<file path="src/rtl/hack_io_pkg.sv">
// rtl/hack_io_pkg.sv - shared constants, register decode and defaults for the Hack I/O controller
package hack_io_pkg;

  localparam int DEF_WORD_WIDTH    = 16;
  localparam int DEF_ADDRESS_WIDTH = 15;
  localparam int DEF_BASE_ADDRESS  = 'h6000;
  localparam int DEF_GPIO_PORTS    = 2;
  localparam int DEF_KBD_DEPTH     = 4;
  localparam int DEF_WAIT_CLOCKS   = 2;

  localparam int unsigned OFS_KBD_DATA  = 0;
  localparam int unsigned OFS_KBD_CTRL  = 1;
  localparam int unsigned OFS_GPIO_BASE = 2;

  typedef enum logic [2:0] {
    RK_NONE,
    RK_KBD_DATA,
    RK_KBD_CTRL,
    RK_GPIO_OUT,
    RK_GPIO_DIR
  } reg_kind_e;

  function automatic int kbd_ovf_bit(input int word_width);
    return word_width - 1;
  endfunction

  // GPIO registers come in OUT/DIR pairs, so even offsets are OUT and odd are DIR.
  function automatic reg_kind_e decode_offset(input int unsigned ofs, input int unsigned ports);
    if (ofs == OFS_KBD_DATA) return RK_KBD_DATA;
    if (ofs == OFS_KBD_CTRL) return RK_KBD_CTRL;
    if (ofs < OFS_GPIO_BASE + 2 * ports) return (ofs % 2 == 0) ? RK_GPIO_OUT : RK_GPIO_DIR;
    return RK_NONE;
  endfunction

endpackage

</file>
<file path="src/rtl/hack_io_fifo.sv">
// rtl/hack_io_fifo.sv - keyboard code FIFO; a pop makes room for a push in the same cycle when full
module hack_io_fifo #(
  parameter int WIDTH = 16,
  parameter int DEPTH = 4
) (
  input  logic                       clk,
  input  logic                       reset_n,
  input  logic                       push,
  input  logic                       pop,
  input  logic [WIDTH-1:0]           wdata,
  output logic                       full,
  output logic                       empty,
  output logic [$clog2(DEPTH):0]     count,
  output logic [WIDTH-1:0]           head
);
  localparam int AW = $clog2(DEPTH);
  localparam int CW = AW + 1;

  logic [WIDTH-1:0] mem_q [DEPTH];
  logic [AW-1:0]    wr_q, rd_q;
  logic [CW-1:0]    count_q;
  logic             do_push, do_pop;

  assign full    = (count_q == CW'(DEPTH));
  assign empty   = (count_q == '0);
  assign do_pop  = pop && !empty;
  assign do_push = push && (!full || do_pop);

  always_ff @(posedge clk) begin
    if (do_push) mem_q[wr_q] <= wdata;
  end

  always_ff @(posedge clk) begin
    if (!reset_n) begin
      wr_q    <= '0;
      rd_q    <= '0;
      count_q <= '0;
    end else begin
      if (do_push) wr_q <= wr_q + AW'(1);
      if (do_pop)  rd_q <= rd_q + AW'(1);
      case ({do_push, do_pop})
        2'b10:   count_q <= count_q + CW'(1);
        2'b01:   count_q <= count_q - CW'(1);
        default: count_q <= count_q;
      endcase
    end
  end

  assign count = count_q;
  assign head  = mem_q[rd_q];

endmodule

</file>
<file path="src/rtl/hack_io_ctrl.sv">
// rtl/hack_io_ctrl.sv - Hack CPU memory-mapped I/O: keyboard FIFO, GPIO ports and CPU reset sequencer
// Optional HACK_IO_GPIO_SYNC_EN: two-flop synchroniser on gpio_in (2-cycle read latency).
module hack_io_ctrl
  import hack_io_pkg::*;
#(
  parameter int WORD_WIDTH    = DEF_WORD_WIDTH,
  parameter int ADDRESS_WIDTH = DEF_ADDRESS_WIDTH,
  parameter int BASE_ADDRESS  = DEF_BASE_ADDRESS,
  parameter int GPIO_PORTS    = DEF_GPIO_PORTS,
  parameter int KBD_DEPTH     = DEF_KBD_DEPTH,
  parameter int WAIT_CLOCKS   = DEF_WAIT_CLOCKS
) (
  input  logic                             clk,
  input  logic                             reset_n,
  input  logic                             hack_clk_strobe,
  input  logic                             hack_external_reset,
  input  logic [ADDRESS_WIDTH-1:0]         hack_addressM,
  input  logic                             hack_writeM,
  input  logic [WORD_WIDTH-1:0]            hack_outM,
  output logic                             io_hit,
  output logic [WORD_WIDTH-1:0]            io_rdata,
  output logic                             hack_reset,
  input  logic                             kbd_valid,
  input  logic [WORD_WIDTH-1:0]            kbd_data,
  output logic                             kbd_ready,
  output logic [GPIO_PORTS*WORD_WIDTH-1:0] gpio_out,
  output logic [GPIO_PORTS*WORD_WIDTH-1:0] gpio_oe,
  input  logic [GPIO_PORTS*WORD_WIDTH-1:0] gpio_in
);
  localparam int CW      = $clog2(KBD_DEPTH) + 1;
  localparam int GW      = GPIO_PORTS * WORD_WIDTH;
  localparam int OVF_BIT = kbd_ovf_bit(WORD_WIDTH);
  localparam logic [ADDRESS_WIDTH-1:0] BASE_A = ADDRESS_WIDTH'(BASE_ADDRESS);

  logic [ADDRESS_WIDTH-1:0] offset;
  reg_kind_e                kind;
  logic                     reg_wr, kbd_pop, kbd_push;
  logic                     fifo_full, fifo_empty;
  logic [CW-1:0]            fifo_count;
  logic [WORD_WIDTH-1:0]    fifo_head;
  logic                     ovf_q, ovf_d;
  logic [3:0]               wait_q, wait_d;
  logic [GW-1:0]            out_q, dir_q, in_s;

  assign offset = hack_addressM - BASE_A;

  always_comb begin
    kind = RK_NONE;
    if (hack_addressM >= BASE_A) kind = decode_offset(32'(offset), GPIO_PORTS);
  end

  assign io_hit    = (kind != RK_NONE);
  assign reg_wr    = hack_writeM && hack_clk_strobe;
  assign kbd_pop   = reg_wr && (kind == RK_KBD_CTRL);
  // A pop in the same cycle frees a slot, so a full FIFO still accepts the offered code.
  assign kbd_ready = !fifo_full || kbd_pop;
  assign kbd_push  = kbd_valid && kbd_ready && (kbd_data != '0);

  hack_io_fifo #(
    .WIDTH (WORD_WIDTH),
    .DEPTH (KBD_DEPTH)
  ) u_fifo (
    .clk     (clk),
    .reset_n (reset_n),
    .push    (kbd_push),
    .pop     (kbd_pop),
    .wdata   (kbd_data),
    .full    (fifo_full),
    .empty   (fifo_empty),
    .count   (fifo_count),
    .head    (fifo_head)
  );

  always_comb begin
    ovf_d = ovf_q;
    if (kbd_valid && !kbd_ready) ovf_d = 1'b1;
    else if (kbd_pop)            ovf_d = 1'b0;

    wait_d = wait_q;
    if (hack_external_reset)                   wait_d = 4'(WAIT_CLOCKS);
    else if (hack_clk_strobe && wait_q != '0)  wait_d = wait_q - 4'd1;
  end

  always_ff @(posedge clk) begin
    if (!reset_n) begin
      ovf_q  <= 1'b0;
      wait_q <= 4'(WAIT_CLOCKS);
      out_q  <= '0;
      dir_q  <= '0;
    end else begin
      ovf_q  <= ovf_d;
      wait_q <= wait_d;
      if (reg_wr && io_hit) begin
        for (int i = 0; i < GPIO_PORTS; i++) begin
          if (offset == ADDRESS_WIDTH'(OFS_GPIO_BASE + 2 * i))
            out_q[i*WORD_WIDTH +: WORD_WIDTH] <= hack_outM;
          if (offset == ADDRESS_WIDTH'(OFS_GPIO_BASE + 2 * i + 1))
            dir_q[i*WORD_WIDTH +: WORD_WIDTH] <= hack_outM;
        end
      end
    end
  end

`ifdef HACK_IO_GPIO_SYNC_EN
  logic [GW-1:0] sync1_q, sync2_q;

  always_ff @(posedge clk) begin
    if (!reset_n) begin
      sync1_q <= '0;
      sync2_q <= '0;
    end else begin
      sync1_q <= gpio_in;
      sync2_q <= sync1_q;
    end
  end

  assign in_s = sync2_q;
`else
  assign in_s = gpio_in;
`endif

  always_comb begin
    io_rdata = '0;
    case (kind)
      RK_KBD_DATA: io_rdata = fifo_empty ? '0 : fifo_head;
      RK_KBD_CTRL: begin
        io_rdata[OVF_BIT]  = ovf_q;
        io_rdata[CW-1:0]   = fifo_count;
      end
      RK_GPIO_OUT, RK_GPIO_DIR: begin
        for (int i = 0; i < GPIO_PORTS; i++) begin
          if (offset == ADDRESS_WIDTH'(OFS_GPIO_BASE + 2 * i))
            io_rdata = (out_q[i*WORD_WIDTH +: WORD_WIDTH] & dir_q[i*WORD_WIDTH +: WORD_WIDTH])
                     | (in_s[i*WORD_WIDTH +: WORD_WIDTH] & ~dir_q[i*WORD_WIDTH +: WORD_WIDTH]);
          if (offset == ADDRESS_WIDTH'(OFS_GPIO_BASE + 2 * i + 1))
            io_rdata = dir_q[i*WORD_WIDTH +: WORD_WIDTH];
        end
      end
      default: io_rdata = '0;
    endcase
  end

  assign hack_reset = !reset_n || hack_external_reset || (wait_q != '0);
  assign gpio_out   = out_q;
  assign gpio_oe    = dir_q;

endmodule

</file>
<file path="config.mk">
export PLATFORM = ihp-sg13g2
export DESIGN_NAME = hack_io_ctrl
export DESIGN_NICKNAME = d
export VERILOG_FILES = /design/src/rtl/hack_io_pkg.sv /design/src/rtl/hack_io_fifo.sv /design/src/rtl/hack_io_ctrl.sv
export SDC_FILE = /design/constraint.sdc
export NUM_CORES = 1
export LEC_CHECK = 0
export ABC_AREA = 0
export BUFFER_PORTS_ARGS = -buffer_cell sg13g2_buf_4
export CORE_AREA = 20 20 235 131
export CTS_BUF_LIST = sg13g2_buf_16
export DETAILED_ROUTE_END_ITERATION = 10
export DIE_AREA = 0 0 255 151
export PLACE_DENSITY = 0.95
export SLEW_MARGIN = 10
export SYNTH_ARGS = -nofsm -noshare
export SYNTH_HDL_FRONTEND = slang
export SYNTH_SLANG_ARGS = --single-unit
</file>
<file path="constraint.sdc">
create_clock -name clk -period 2.8 [get_ports clk]
set_clock_uncertainty 0.15 [all_clocks]
set_input_delay 0.28 -clock clk [delete_from_list [all_inputs] [get_ports clk]]
set_output_delay 0.28 -clock clk [all_outputs]
set_load 0.05 [all_outputs]
</file>
<file path="ihp-sg13g2_excerpts/config.mk">
# Some lines of ihp-sg13g2/config.mk
# The design's config.mk overrides what is set with ?=.
export DONT_USE_CELLS += \
sg13g2_lgcp_1 \
sg13g2_sighold \
sg13g2_slgcp_1 \
sg13g2_dfrbp_2
export IO_PLACER_V ?= Metal2
export IO_PLACER_H ?= Metal3
export MIN_ROUTING_LAYER    ?= Metal2
export MAX_ROUTING_LAYER    ?= Metal5
</file>
<file path="ihp-sg13g2_excerpts/tech.lef">
# Some lines of ihp-sg13g2/lef/sg13g2_tech.lef
LAYER Metal2
  TYPE ROUTING ;
  DIRECTION VERTICAL ;
  PITCH 0.48 ;
  WIDTH 0.20 ;
END Metal2
LAYER Metal3
  TYPE ROUTING ;
  DIRECTION HORIZONTAL ;
  PITCH 0.42 ;
  WIDTH 0.20 ;
END Metal3
LAYER Metal4
  TYPE ROUTING ;
  DIRECTION VERTICAL ;
  PITCH 0.48 ;
  WIDTH 0.20 ;
END Metal4
LAYER Metal5
  TYPE ROUTING ;
  DIRECTION HORIZONTAL ;
  PITCH 0.42 ;
  WIDTH 0.20 ;
END Metal5
# Some lines of ihp-sg13g2/lef/sg13g2_stdcell.lef
SITE CoreSite
  CLASS CORE ;
  SIZE 0.48 BY 3.78 ;
END CoreSite
</file>
<file path="ihp-sg13g2_excerpts/setRC.tcl">
# Some lines of ihp-sg13g2/setRC.tcl
# kohm/um and pF/um, for estimates until the routed wires are extracted.
set_layer_rc -layer Metal2 -resistance 2.53519E-03 -capacitance 1.69121E-04
set_layer_rc -layer Metal3 -resistance 1.54329E-03 -capacitance 1.82832E-04
set_layer_rc -layer Metal4 -resistance 6.31424E-04 -capacitance 1.66454E-04
set_layer_rc -layer Metal5 -resistance 6.84051E-04 -capacitance 8.57431E-05
set_wire_rc -signal -resistance 2.07259E-03 -capacitance 1.73072E-04
set_wire_rc -clock -resistance 2.48603E-03 -capacitance 1.44812E-04
</file>
<file path="ihp-sg13g2_excerpts/cells.lib">
/* Excerpt of the cell library that the flow read, with its values unchanged. It holds, for a
   selection of cell families, the type with the most total area after synthesis. Some cells of the
   worst setup path after synthesis are included. Some of that path's arcs have their delay table,
   with only the index points near the path's slews and loads. Of an arc's conditions, only those
   that set its delay on the path are kept. Further tables are examples, with their first few index
   points only. Other cells, attributes and tables are omitted. */
/* ihp-sg13g2/lib/sg13g2_stdcell_typ_1p20V_25C.lib */
library (sg13g2_stdcell_typ_1p20V_25C) {
  delay_model : table_lookup;
  capacitive_load_unit (1,pf);
  leakage_power_unit : "1pW";
  time_unit : "1ns";
  voltage_unit : "1V";
  nom_temperature : 25;
  nom_voltage : 1.2;
  operating_conditions (sg13g2_stdcell_typ_1p20V_25C) {
    process : 1;
    temperature : 25;
    voltage : 1.2;
  }
  lu_table_template (TIMING_DELAY_7x7ds1) {
    variable_1 : input_net_transition;
    variable_2 : total_output_net_capacitance;
  }
  power_lut_template (passive_POWER_7x1ds1) {
    variable_1 : input_transition_time;
  }
  cell (sg13g2_a22oi_1) {
    area : 10.8486;
    pin (Y) {
      direction : "output";
      function : "!((A1*A2)+(B1*B2))";
      timing () {
        related_pin : "A1";
        timing_sense : negative_unate;
        timing_type : combinational;
        when : "(A2 * B1)";
        cell_fall (TIMING_DELAY_7x7ds1) {
          index_1 ("0.0186, 0.0966");
          index_2 ("0.001, 0.0234, 0.039");
          values ( \
            "0.0444888, 0.13967, 0.203851", \
            "0.0760862, 0.181709, 0.246306" \
          );
        }
      }
    }
    pin (A1) {
      direction : "input";
      capacitance : 0.00310361;
      rise_capacitance : 0.00308057;
      fall_capacitance : 0.00312665;
    }
    pin (A2) {
      direction : "input";
      capacitance : 0.00309569;
      rise_capacitance : 0.00314706;
      fall_capacitance : 0.00304433;
    }
    pin (B1) {
      direction : "input";
      capacitance : 0.00303787;
      rise_capacitance : 0.00317505;
      fall_capacitance : 0.0029007;
    }
    pin (B2) {
      direction : "input";
      capacitance : 0.00301539;
      rise_capacitance : 0.00307879;
      fall_capacitance : 0.002952;
    }
  }
  cell (sg13g2_and2_1) {
    area : 9.072;
    cell_leakage_power : 137.61;
    pin (X) {
      direction : "output";
      function : "(A*B)";
    }
    pin (A) {
      direction : "input";
      capacitance : 0.00254256;
      rise_capacitance : 0.00254437;
      fall_capacitance : 0.00254074;
    }
    pin (B) {
      direction : "input";
      capacitance : 0.00253612;
      rise_capacitance : 0.0025895;
      fall_capacitance : 0.00248274;
    }
  }
  cell (sg13g2_buf_8) {
    area : 23.5872;
    pin (X) {
      direction : "output";
      function : "A";
      timing () {
        related_pin : "A";
        timing_sense : positive_unate;
        timing_type : combinational;
        cell_rise (TIMING_DELAY_7x7ds1) {
          index_1 ("0.174, 0.3294");
          index_2 ("0.001, 0.1872");
          values ( \
            "0.118276, 0.194256", \
            "0.153844, 0.234287" \
          );
        }
      }
    }
    pin (A) {
      direction : "input";
      capacitance : 0.00856578;
      rise_capacitance : 0.00870885;
      fall_capacitance : 0.00842272;
    }
  }
  cell (sg13g2_dfrbpq_1) {
    area : 48.9888;
    cell_leakage_power : 510.516;
    pin (Q) {
      direction : "output";
      function : "IQ";
    }
    pin (CLK) {
      direction : "input";
      capacitance : 0.00276968;
      rise_capacitance : 0.00296935;
      fall_capacitance : 0.00253673;
      internal_power () {
        rise_power (passive_POWER_7x1ds1) {
          index_1 ("0.0186, 0.0966");
          values ( \
            "0.0110468, 0.0106605" \
          );
        }
      }
    }
    pin (D) {
      direction : "input";
      capacitance : 0.00141962;
      rise_capacitance : 0.00140953;
      fall_capacitance : 0.00142972;
    }
    pin (RESET_B) {
      direction : "input";
      capacitance : 0.00508666;
      rise_capacitance : 0.00509659;
      fall_capacitance : 0.00507838;
    }
    ff (IQ,IQN) {
      clear : "RESET_B'";
      clocked_on : "CLK";
      next_state : "D";
    }
  }
  cell (sg13g2_mux2_1) {
    area : 18.144;
    cell_leakage_power : 246.339;
    pin (X) {
      direction : "output";
      function : "(!S*A0)+(S*A1)";
    }
    pin (A0) {
      direction : "input";
      capacitance : 0.00278055;
      rise_capacitance : 0.00282301;
      fall_capacitance : 0.00273808;
    }
    pin (A1) {
      direction : "input";
      capacitance : 0.00288461;
      rise_capacitance : 0.0029269;
      fall_capacitance : 0.00284232;
    }
    pin (S) {
      direction : "input";
      capacitance : 0.00505031;
      rise_capacitance : 0.00509659;
      fall_capacitance : 0.00500403;
    }
  }
  cell (sg13g2_nand2_1) {
    area : 7.2576;
    pin (Y) {
      direction : "output";
      function : "!(A*B)";
      timing () {
        related_pin : "A";
        timing_sense : negative_unate;
        timing_type : combinational;
        cell_rise (TIMING_DELAY_7x7ds1) {
          index_1 ("0.0186, 0.0966");
          index_2 ("0.0234, 0.039, 0.0648");
          values ( \
            "0.0868603, 0.130096, 0.20142", \
            "0.129513, 0.174291, 0.246105" \
          );
        }
      }
    }
    pin (A) {
      direction : "input";
      capacitance : 0.00288593;
      rise_capacitance : 0.00292764;
      fall_capacitance : 0.00284422;
    }
    pin (B) {
      direction : "input";
      capacitance : 0.00297812;
      rise_capacitance : 0.00309603;
      fall_capacitance : 0.0028602;
    }
  }
  cell (sg13g2_nor4_2) {
    area : 21.7728;
    pin (Y) {
      direction : "output";
      function : "!(A+B+C+D)";
      timing () {
        related_pin : "B";
        timing_sense : negative_unate;
        timing_type : combinational;
        cell_rise (TIMING_DELAY_7x7ds1) {
          index_1 ("0.0186, 0.0966, 0.174");
          index_2 ("0.001, 0.0468");
          values ( \
            "0.106402, 0.381209", \
            "0.131772, 0.407908", \
            "0.148284, 0.429142" \
          );
        }
      }
    }
    pin (A) {
      direction : "input";
      capacitance : 0.00575888;
      rise_capacitance : 0.00569235;
      fall_capacitance : 0.0058254;
    }
    pin (B) {
      direction : "input";
      capacitance : 0.00571716;
      rise_capacitance : 0.00569981;
      fall_capacitance : 0.0057345;
    }
    pin (C) {
      direction : "input";
      capacitance : 0.00567206;
      rise_capacitance : 0.00570015;
      fall_capacitance : 0.00564397;
    }
    pin (D) {
      direction : "input";
      capacitance : 0.00553397;
      rise_capacitance : 0.00571868;
      fall_capacitance : 0.00534926;
    }
  }
  cell (sg13g2_or4_1) {
    area : 14.5152;
    pin (X) {
      direction : "output";
      function : "(A+B+C+D)";
      timing () {
        related_pin : "A";
        timing_sense : positive_unate;
        timing_type : combinational;
        cell_fall (TIMING_DELAY_7x7ds1) {
          index_1 ("0.0186, 0.0966");
          index_2 ("0.001, 0.0234");
          values ( \
            "0.186325, 0.273292", \
            "0.21251, 0.299456" \
          );
        }
      }
      timing () {
        related_pin : "C";
        timing_sense : positive_unate;
        timing_type : combinational;
        cell_fall (TIMING_DELAY_7x7ds1) {
          index_1 ("0.0186, 0.0966, 0.174");
          index_2 ("0.001, 0.0234");
          values ( \
            "0.166238, 0.252877", \
            "0.191865, 0.279143", \
            "0.213231, 0.301363" \
          );
        }
      }
    }
    pin (A) {
      direction : "input";
      capacitance : 0.00258785;
      rise_capacitance : 0.00260102;
      fall_capacitance : 0.00257468;
    }
    pin (B) {
      direction : "input";
      capacitance : 0.00249715;
      rise_capacitance : 0.00253225;
      fall_capacitance : 0.00246206;
    }
    pin (C) {
      direction : "input";
      capacitance : 0.00246439;
      rise_capacitance : 0.00251537;
      fall_capacitance : 0.00241342;
    }
    pin (D) {
      direction : "input";
      capacitance : 0.00238229;
      rise_capacitance : 0.00248657;
      fall_capacitance : 0.00227801;
    }
  }
}
</file>
# --- Word level (Yosys, flattened, before mapping) ---
# Memories as Yosys holds them, arrays and structs flattened. A register that Yosys moved wholly into a read port is not among the register bits.
# Cells that the tools add are included.
word_totals:
  ramBits: 64
  reg_bits: 76
  in_bits: 85
  memories: 1
  wordCells: 102
memory_table:
  columns: ["name", "words", "word_bits", "rd", "rd_clocked_by_memory_dff", "wr", "line", "source"]
  rows:
  - ["u_fifo.mem_q", 4, 16, 1, 1, 1, "hack_io_fifo.sv:19", "logic [WIDTH-1:0] mem_q [DEPTH];"]
classes:
  n_reduce_logical: 31
  add_sub_neg: 6
  magnitude_cmp: 2
  mux: 32
  bitwise_logic: 9
  n_eq_ne: 12
op_table:
  columns: ["op", "count"]
  rows:
  - ["2-to-1 mux 16 bit", 5]
  - ["bitwise AND 16 bit", 4]
  - ["zero test 32 bit", 1]
  - ["inverter 16 bit", 2]
  - ["bitwise OR 16 bit", 2]
  - ["equality test 15 x 2 -> 1 bit (second input constant)", 2]
  - ["equality test 15 x 3 -> 1 bit (second input constant)", 2]
  - ["2-to-1 mux 3 bit", 8]
  - ["case mux 12 bit (2 select lines)", 1]
  - ["nonzero test 16 bit", 1]
  - ["equality test 15 x 1 -> 1 bit (second input constant)", 1]
  - ["greater-or-equal comparator 15 bit (second input constant)", 1]
  - ["zero test 15 bit", 1]
  - ["< comparator 15 x 3 -> 1 bit (second input constant)", 1]
  - ["subtractor 15 bit (second input constant)", 1]
  - ["2-to-1 mux 1 bit", 13]
  - ["logical AND 1 bit", 9]
  - ["case mux 3 bit (3 select lines)", 1]
  - ["AND reduction 2 bit", 4]
  - ["equality test 3 x 2 -> 1 bit (second input constant)", 2]
  - ["equality test 3 bit (second input constant)", 2]
  - ["case mux 3 bit (2 select lines)", 1]
  - ["adder 2 x 1 -> 2 bit (second input constant)", 2]
  - ["zero test 1 bit", 4]
  - ["15 further kinds", 21]

# --- Longest topological paths before layout ---
logic_depth:
  depth_word: 21
  ltp_mapped: 9
  depth_no_buf: 5

# --- Cells and area by module ---
# From an unflattened synthesis, not the netlist that was laid out.
hier_totals:
  hier_cells: 709
  hier_area_um2: 13770.6
modules_own_cells:
  columns: ["mod", "area_per_inst_um2", "seq_area_each_um2", "cells_each", "n_inst"]
  rows:
  - ["hack_io_ctrl", 7775.8, 3380.2, 498, 1]
  - ["hack_io_fifo", 5994.7, 3576.2, 211, 1]

# --- Least setup slack after synthesis ---
# Ideal clock, no wire load.
synth_timing:
  path_kind: "input-to-output"
  startpoint: "in hack_addressM[8]"
  endpoint: "out io_rdata[10]"
  required_ps: 2370
  stages: 7
  arrival_time_ps: 1464
  path_slack_ps: 906
  path_cell_list: "or4_1 or4_1 buf_4 nor4_2 buf_8 a22oi_1 nand2_1"
synth_between:
  elab_chain_cells: 13
synth_rtl:
  columns: ["item", "line", "source"]
  rows:
  - ["from (decl)", "hack_io_ctrl.sv:17", "input logic [ADDRESS_WIDTH-1:0] hack_addressM,"]
  - ["subtractor 15 bit", "hack_io_ctrl.sv:45", "assign offset = hack_addressM - BASE_A;"]
  - ["< comparator 15 x 3 -> 1 bit", "hack_io_pkg.sv:31", "if (ofs < OFS_GPIO_BASE + 2 * ports) return (ofs % 2 == 0) ? RK_GPIO_OUT : RK_GPIO_DIR;"]
  - ["2-to-1 mux 1 bit (2 in a row)", "hack_io_pkg.sv:31", null]
  - ["2-to-1 mux 1 bit", "hack_io_pkg.sv:30", "if (ofs == OFS_KBD_CTRL) return RK_KBD_CTRL;"]
  - ["2-to-1 mux 1 bit", "hack_io_ctrl.sv:49", "if (hack_addressM >= BASE_A) kind = decode_offset(32'(offset), GPIO_PORTS);"]
  - ["2-to-1 mux 3 bit", "hack_io_pkg.sv:32", "return RK_NONE;"]
  - ["2-to-1 mux 3 bit", "hack_io_pkg.sv:31", null]
  - ["2-to-1 mux 3 bit", "hack_io_pkg.sv:30", null]
  - ["2-to-1 mux 3 bit", "hack_io_ctrl.sv:49", null]
  - ["equality test 3 x 2 -> 1 bit / equality test 3 bit (equally long branches)", "hack_io_ctrl.sv:124", "case (kind)"]
  - ["OR reduction 2 bit", "hack_io_ctrl.sv:124", null]
  - ["case mux 12 bit (2 select lines) *", "hack_io_ctrl.sv:124", null]
  - ["to (decl)", "hack_io_ctrl.sv:21", "output logic [WORD_WIDTH-1:0] io_rdata,"]
# Every way passes the cells marked *; elsewhere a longest branch is shown, timed or not. The select of a mux whose other input is x is not followed.

# --- Final worst setup path ---
layout_timing:
  startpoint: "in hack_addressM[8]"
  endpoint: "out io_rdata[0]"
layout_between:
  elab_chain_cells: 13
layout_rtl:
  columns: ["item", "line"]
  rows:
  - ["subtractor 15 bit", "hack_io_ctrl.sv:45"]
  - ["< comparator 15 x 3 -> 1 bit", "hack_io_pkg.sv:31"]
  - ["2-to-1 mux 1 bit (2 in a row)", "hack_io_pkg.sv:31"]
  - ["2-to-1 mux 1 bit", "hack_io_pkg.sv:30"]
  - ["2-to-1 mux 1 bit", "hack_io_ctrl.sv:49"]
  - ["2-to-1 mux 3 bit", "hack_io_pkg.sv:32"]
  - ["2-to-1 mux 3 bit", "hack_io_pkg.sv:31"]
  - ["2-to-1 mux 3 bit", "hack_io_pkg.sv:30"]
  - ["2-to-1 mux 3 bit", "hack_io_ctrl.sv:49"]
  - ["equality test 3 x 2 -> 1 bit / equality test 3 bit (equally long branches)", "hack_io_ctrl.sv:124"]
  - ["OR reduction 2 bit", "hack_io_ctrl.sv:124"]
  - ["case mux 3 bit (3 select lines) *", "hack_io_ctrl.sv:124"]
# Marked as above.

# --- Use of the excerpt's cells after synthesis ---
synth_cells_by_type:
  columns: ["cell_type", "count", "area_um2"]
  rows:
  - ["dfrbpq_1", 142, 6956.4]
  - ["mux2_1", 112, 2032.1]
  - ["and2_1", 71, 644.1]
  - ["nand2_1", 36, 261.3]
  - ["a22oi_1", 21, 227.8]
  - ["buf_8", 6, 141.5]
  - ["nor4_2", 6, 130.6]
  - ["or4_1", 4, 58.1]
  - ["other types (28)", 256, 3195.2]
  - ["total", 654, 13647.1]

# --- Worst setup path after synthesis, arc by arc ---
# Ideal clock, no wire load.
synth_launch:
  path_kind: "input-to-output"
  input_arrival_ns: 0.2800
synth_arcs:
  columns: ["cell_type", "arc", "edge_in_out", "input_slew_ns", "output_load_pF", "cell_delay_ns", "t_out_ns"]
  rows:
  - ["or4_1", "A->X", "fall->fall", 0.0000, 0.0110, 0.2190, 0.4990]
  - ["or4_1", "C->X", "fall->fall", 0.0676, 0.0036, 0.1922, 0.6912]
  - ["buf_4", "A->X", "fall->fall", 0.0439, 0.0341, 0.0977, 0.7889]
  - ["nor4_2", "B->Y", "fall->rise", 0.0412, 0.0270, 0.2703, 1.0592]
  - ["buf_8", "A->X", "rise->rise", 0.2848, 0.0306, 0.1562, 1.2154]
  - ["a22oi_1", "A1->Y", "rise->fall", 0.0406, 0.0028, 0.0615, 1.2769]
  - ["nand2_1", "A->Y", "fall->rise", 0.0661, 0.0500, 0.1875, 1.4644]
synth_path_end:
  arrival_time_ns: 1.4644
  required_ns: 2.3700
  path_slack_ns: 0.9056

==> metrics.txt <==
status=complete, but fails checks; failing checks=fanout limit; total number of vias=7,096; worst path cell trace=buf_4, or4_1, or4_1, buf_1, nor3_2, buf_2, a22oi_1, o21ai_1, buf_4; Worst Setup End Kind=primary output; Warnings, synthesis=1; Num Clock Sinks=142; Int Pwr=5900 uW; Hold Path Cell Cnt=2; Initial Util=0.601; mean routed wirelength per cell=39.6 um; Logic pwr share=0.066; RePlAce Congestion=0.543; Worst VDD drop=5790 uV; DRT Pass-1 Iters=5; Mapped Area=0.0136 mm2; max frequency=0.412 GHz; Final Power=7160 uW; critical path's largest stage delay=280 ps; Resized Gates After CTS=0; switching power total=1270 uW; CTS tree=built; hold slack final=23.4 ps; starting DRC count in detailed routing=789; max-cap violations=0; Layout Nets=1,102; global-route wire length before repair=58.7 mm; CTS HTree Levels=5; I/O pins=168; Final setup violation count=0; Slew @ Worst Pin=672 ps; Die Y=151 um; PD cells=374 mW/mm2; Placed Instance Area=0.0168 mm2; fin. max-slew vios=0; PortBufs=167; vias per inst=6.90; Clock Latency Late Sink=290 ps; post-route minimum period=2430 ps; CTS max path bufs=3; max-fanout violation count=1; Leak Pwr=0.451 uW; share of layout cells above drive strength 1=0.249; CP top delay family=simple AND/OR/NAND/NOR gates; Tap Count=0; total track usage=0.138; DRC=0; fin area=0.0191 mm2; Overflow after GRT=0; Core Area=0.0227 mm2; final WL=40.7 mm; Post-Syn Area per Cell=20.9 um2; worst path arrival time=2000 ps; TritonCTS buffer count=49; WS Path Type=in -> out; die area=0.0385 mm2; unrepaired setup endpoints after global routing=false; Slowest-stage cell, CP=or4_1; Yosys reg bits=142; Hold Path Class=in -> reg; Switching Fraction=0.177; R2R depth=6; post-route setup TNS=0 ps; Final ANT Viol Nets=0; largest net degree at the start of global routing=17; Ant. Diodes=0; worst-path maximum fanout=8; Final Cycle Share=0.867; initial antenna violation count=0; synthesized instance count=654; clk root buf=buf_16; Critical Path Source Type=input pin; clk slew on worst S/H paths=20 ps; sequential share of power=0.448; Distinct cells, synth=36; DPL Wire Length=26.3 mm; CP Buf/Inv Count=4; Synth Flop Type=dfrbpq_1; vias in the first global route=7,046; Rows=28; WP depth=9; Crit path required time=2370 ps; hold-fix buffer count after cts=0; max_slew headroom=0.732; Fin. Hold Viols=0; post-CTS setup buffer count=0; Die W=255 um; clock share of power=0.486; sequential area share after synthesis=0.510; Area growth syn-to-layout=40.3%
[state kept, by name (all words and copies together) (netlist names), named ones only]
| name | count |
|---|---|
| u_fifo.count | 3 |
| u_fifo.rd_q | 2 |
| ovf_q | 1 |
| u_fifo.wr_q | 2 |
| gpio_out | 32 |
| u_fifo.mem_q | 64 |
| wait_q | 4 |
| gpio_oe | 32 |
[cell usage in the layout (no fill, tap or decap), types with 2 or more instances in the layout]
| master | count |
|---|---|
| nand4_1 | 6 |
| and4_1 | 2 |
| a221oi_1 | 2 |
| buf_1 | 45 |
| mux4_1 | 16 |
| and2_1 | 71 |
| a22oi_1 | 21 |
| nand2b_1 | 34 |
| a21oi_1 | 6 |
| inv_1 | 23 |
| buf_2 | 5 |
| mux2_1 | 112 |
| nand3b_1 | 2 |
| nand2_1 | 36 |
| nor2_1 | 17 |
| buf_16 | 49 |
| nor2b_1 | 2 |
| nand3_1 | 9 |
| nor3_1 | 8 |
| o21ai_1 | 62 |
| nor4_2 | 6 |
| buf_4 | 168 |
| or2_1 | 2 |
| nor4_1 | 6 |
| tiehi | 142 |
| mux2_2 | 24 |
| dfrbpq_1 | 142 |
| or4_1 | 4 |
[cell usage after synthesis, types with 8 or more instances]
cell type  count  area (um2)
a22oi_1       21         228
and2_1        71         644
buf_1         28         203
dfrbpq_1     142        6960
inv_1          9        49.0
mux2_1       112        2030
mux2_2        24         479
mux4_1        16         610
nand2_1       36         261
nand2b_1      34         308
nand3_1        9        81.6
nor2_1        17         123
nor3_1         8        72.6
o21ai_1       62         562
[power groups by stage]
stage	Sequential [uW]	Clock, uW	Combinational, uW
6_report	3210	3480	474
5_1_grt	3220	3560	498
4_1_cts	3200	3470	456
3_5_place_dp	3200	0	432
3_3_place_gp	3190	0	411
2_1_floorplan	3160	0	302
[worst paths after layout]
check,from,slack (ps),end
min reg2reg,u_fifo.mem_q[3][8],170,u_fifo.mem_q[3][8]
max,hack_addressM[8],370,io_rdata[0]
max reg2reg,u_fifo.count[1],610,u_fifo.mem_q[2][12]
min,reset_n,20,gpio_out[3]
[worst reg2reg max path, stage delays in order (launching register included)]
cell and delay [ps]:
dfrbpq_1 290, nor2_1 150, nand3_1 90, nand3_1 370
nor4_2 530, buf_2 290, mux2_2 210
[per-stage QoR]
step / setup WS [ps] / instances / util
5_1_grt: 308 / 1029 / 0.843
6_report: 372 / 1029 / 0.843
3_3_place_gp: 584 / 966 / 0.742
2_1_floorplan: 906 / 795 / -
3_5_place_dp: 457 / 966 / 0.742
4_1_cts: 429 / 1029 / 0.843
[cells by family after synthesis]
group / count (synthesis) / synth area share
AOI/OAI and AO/OA: 93 / 0.0660
xor gates and xnor gates: 2 / 0.00213
buffers and inverters: 56 / 0.0501
DFF: 142 / 0.510
muxes: 152 / 0.229
other: 1 / 0.000532
and+or+nand+nor: 208 / 0.143
[cell type report]
type	instances	area, um2
flip-flops and latches	142	6960
clock inverters	14	76.2
fillers	579	3560
repair buffers	218	2810
clock buffers	49	2220
multi-input cells	455	6000
inverters	9	49.0
tie cells	142	1030
[routing by layer]
metal   GRT usage  wire [um]  up-vias  part of all wire
Metal1          -          -     3059                 -
Metal2      0.378      21400     3447              0.53
Metal3      0.184      15100      570              0.37
Metal4     0.0207       4120       20              0.10
Metal5          0        150        -            0.0037
Power figures use the tool's default switching activity.
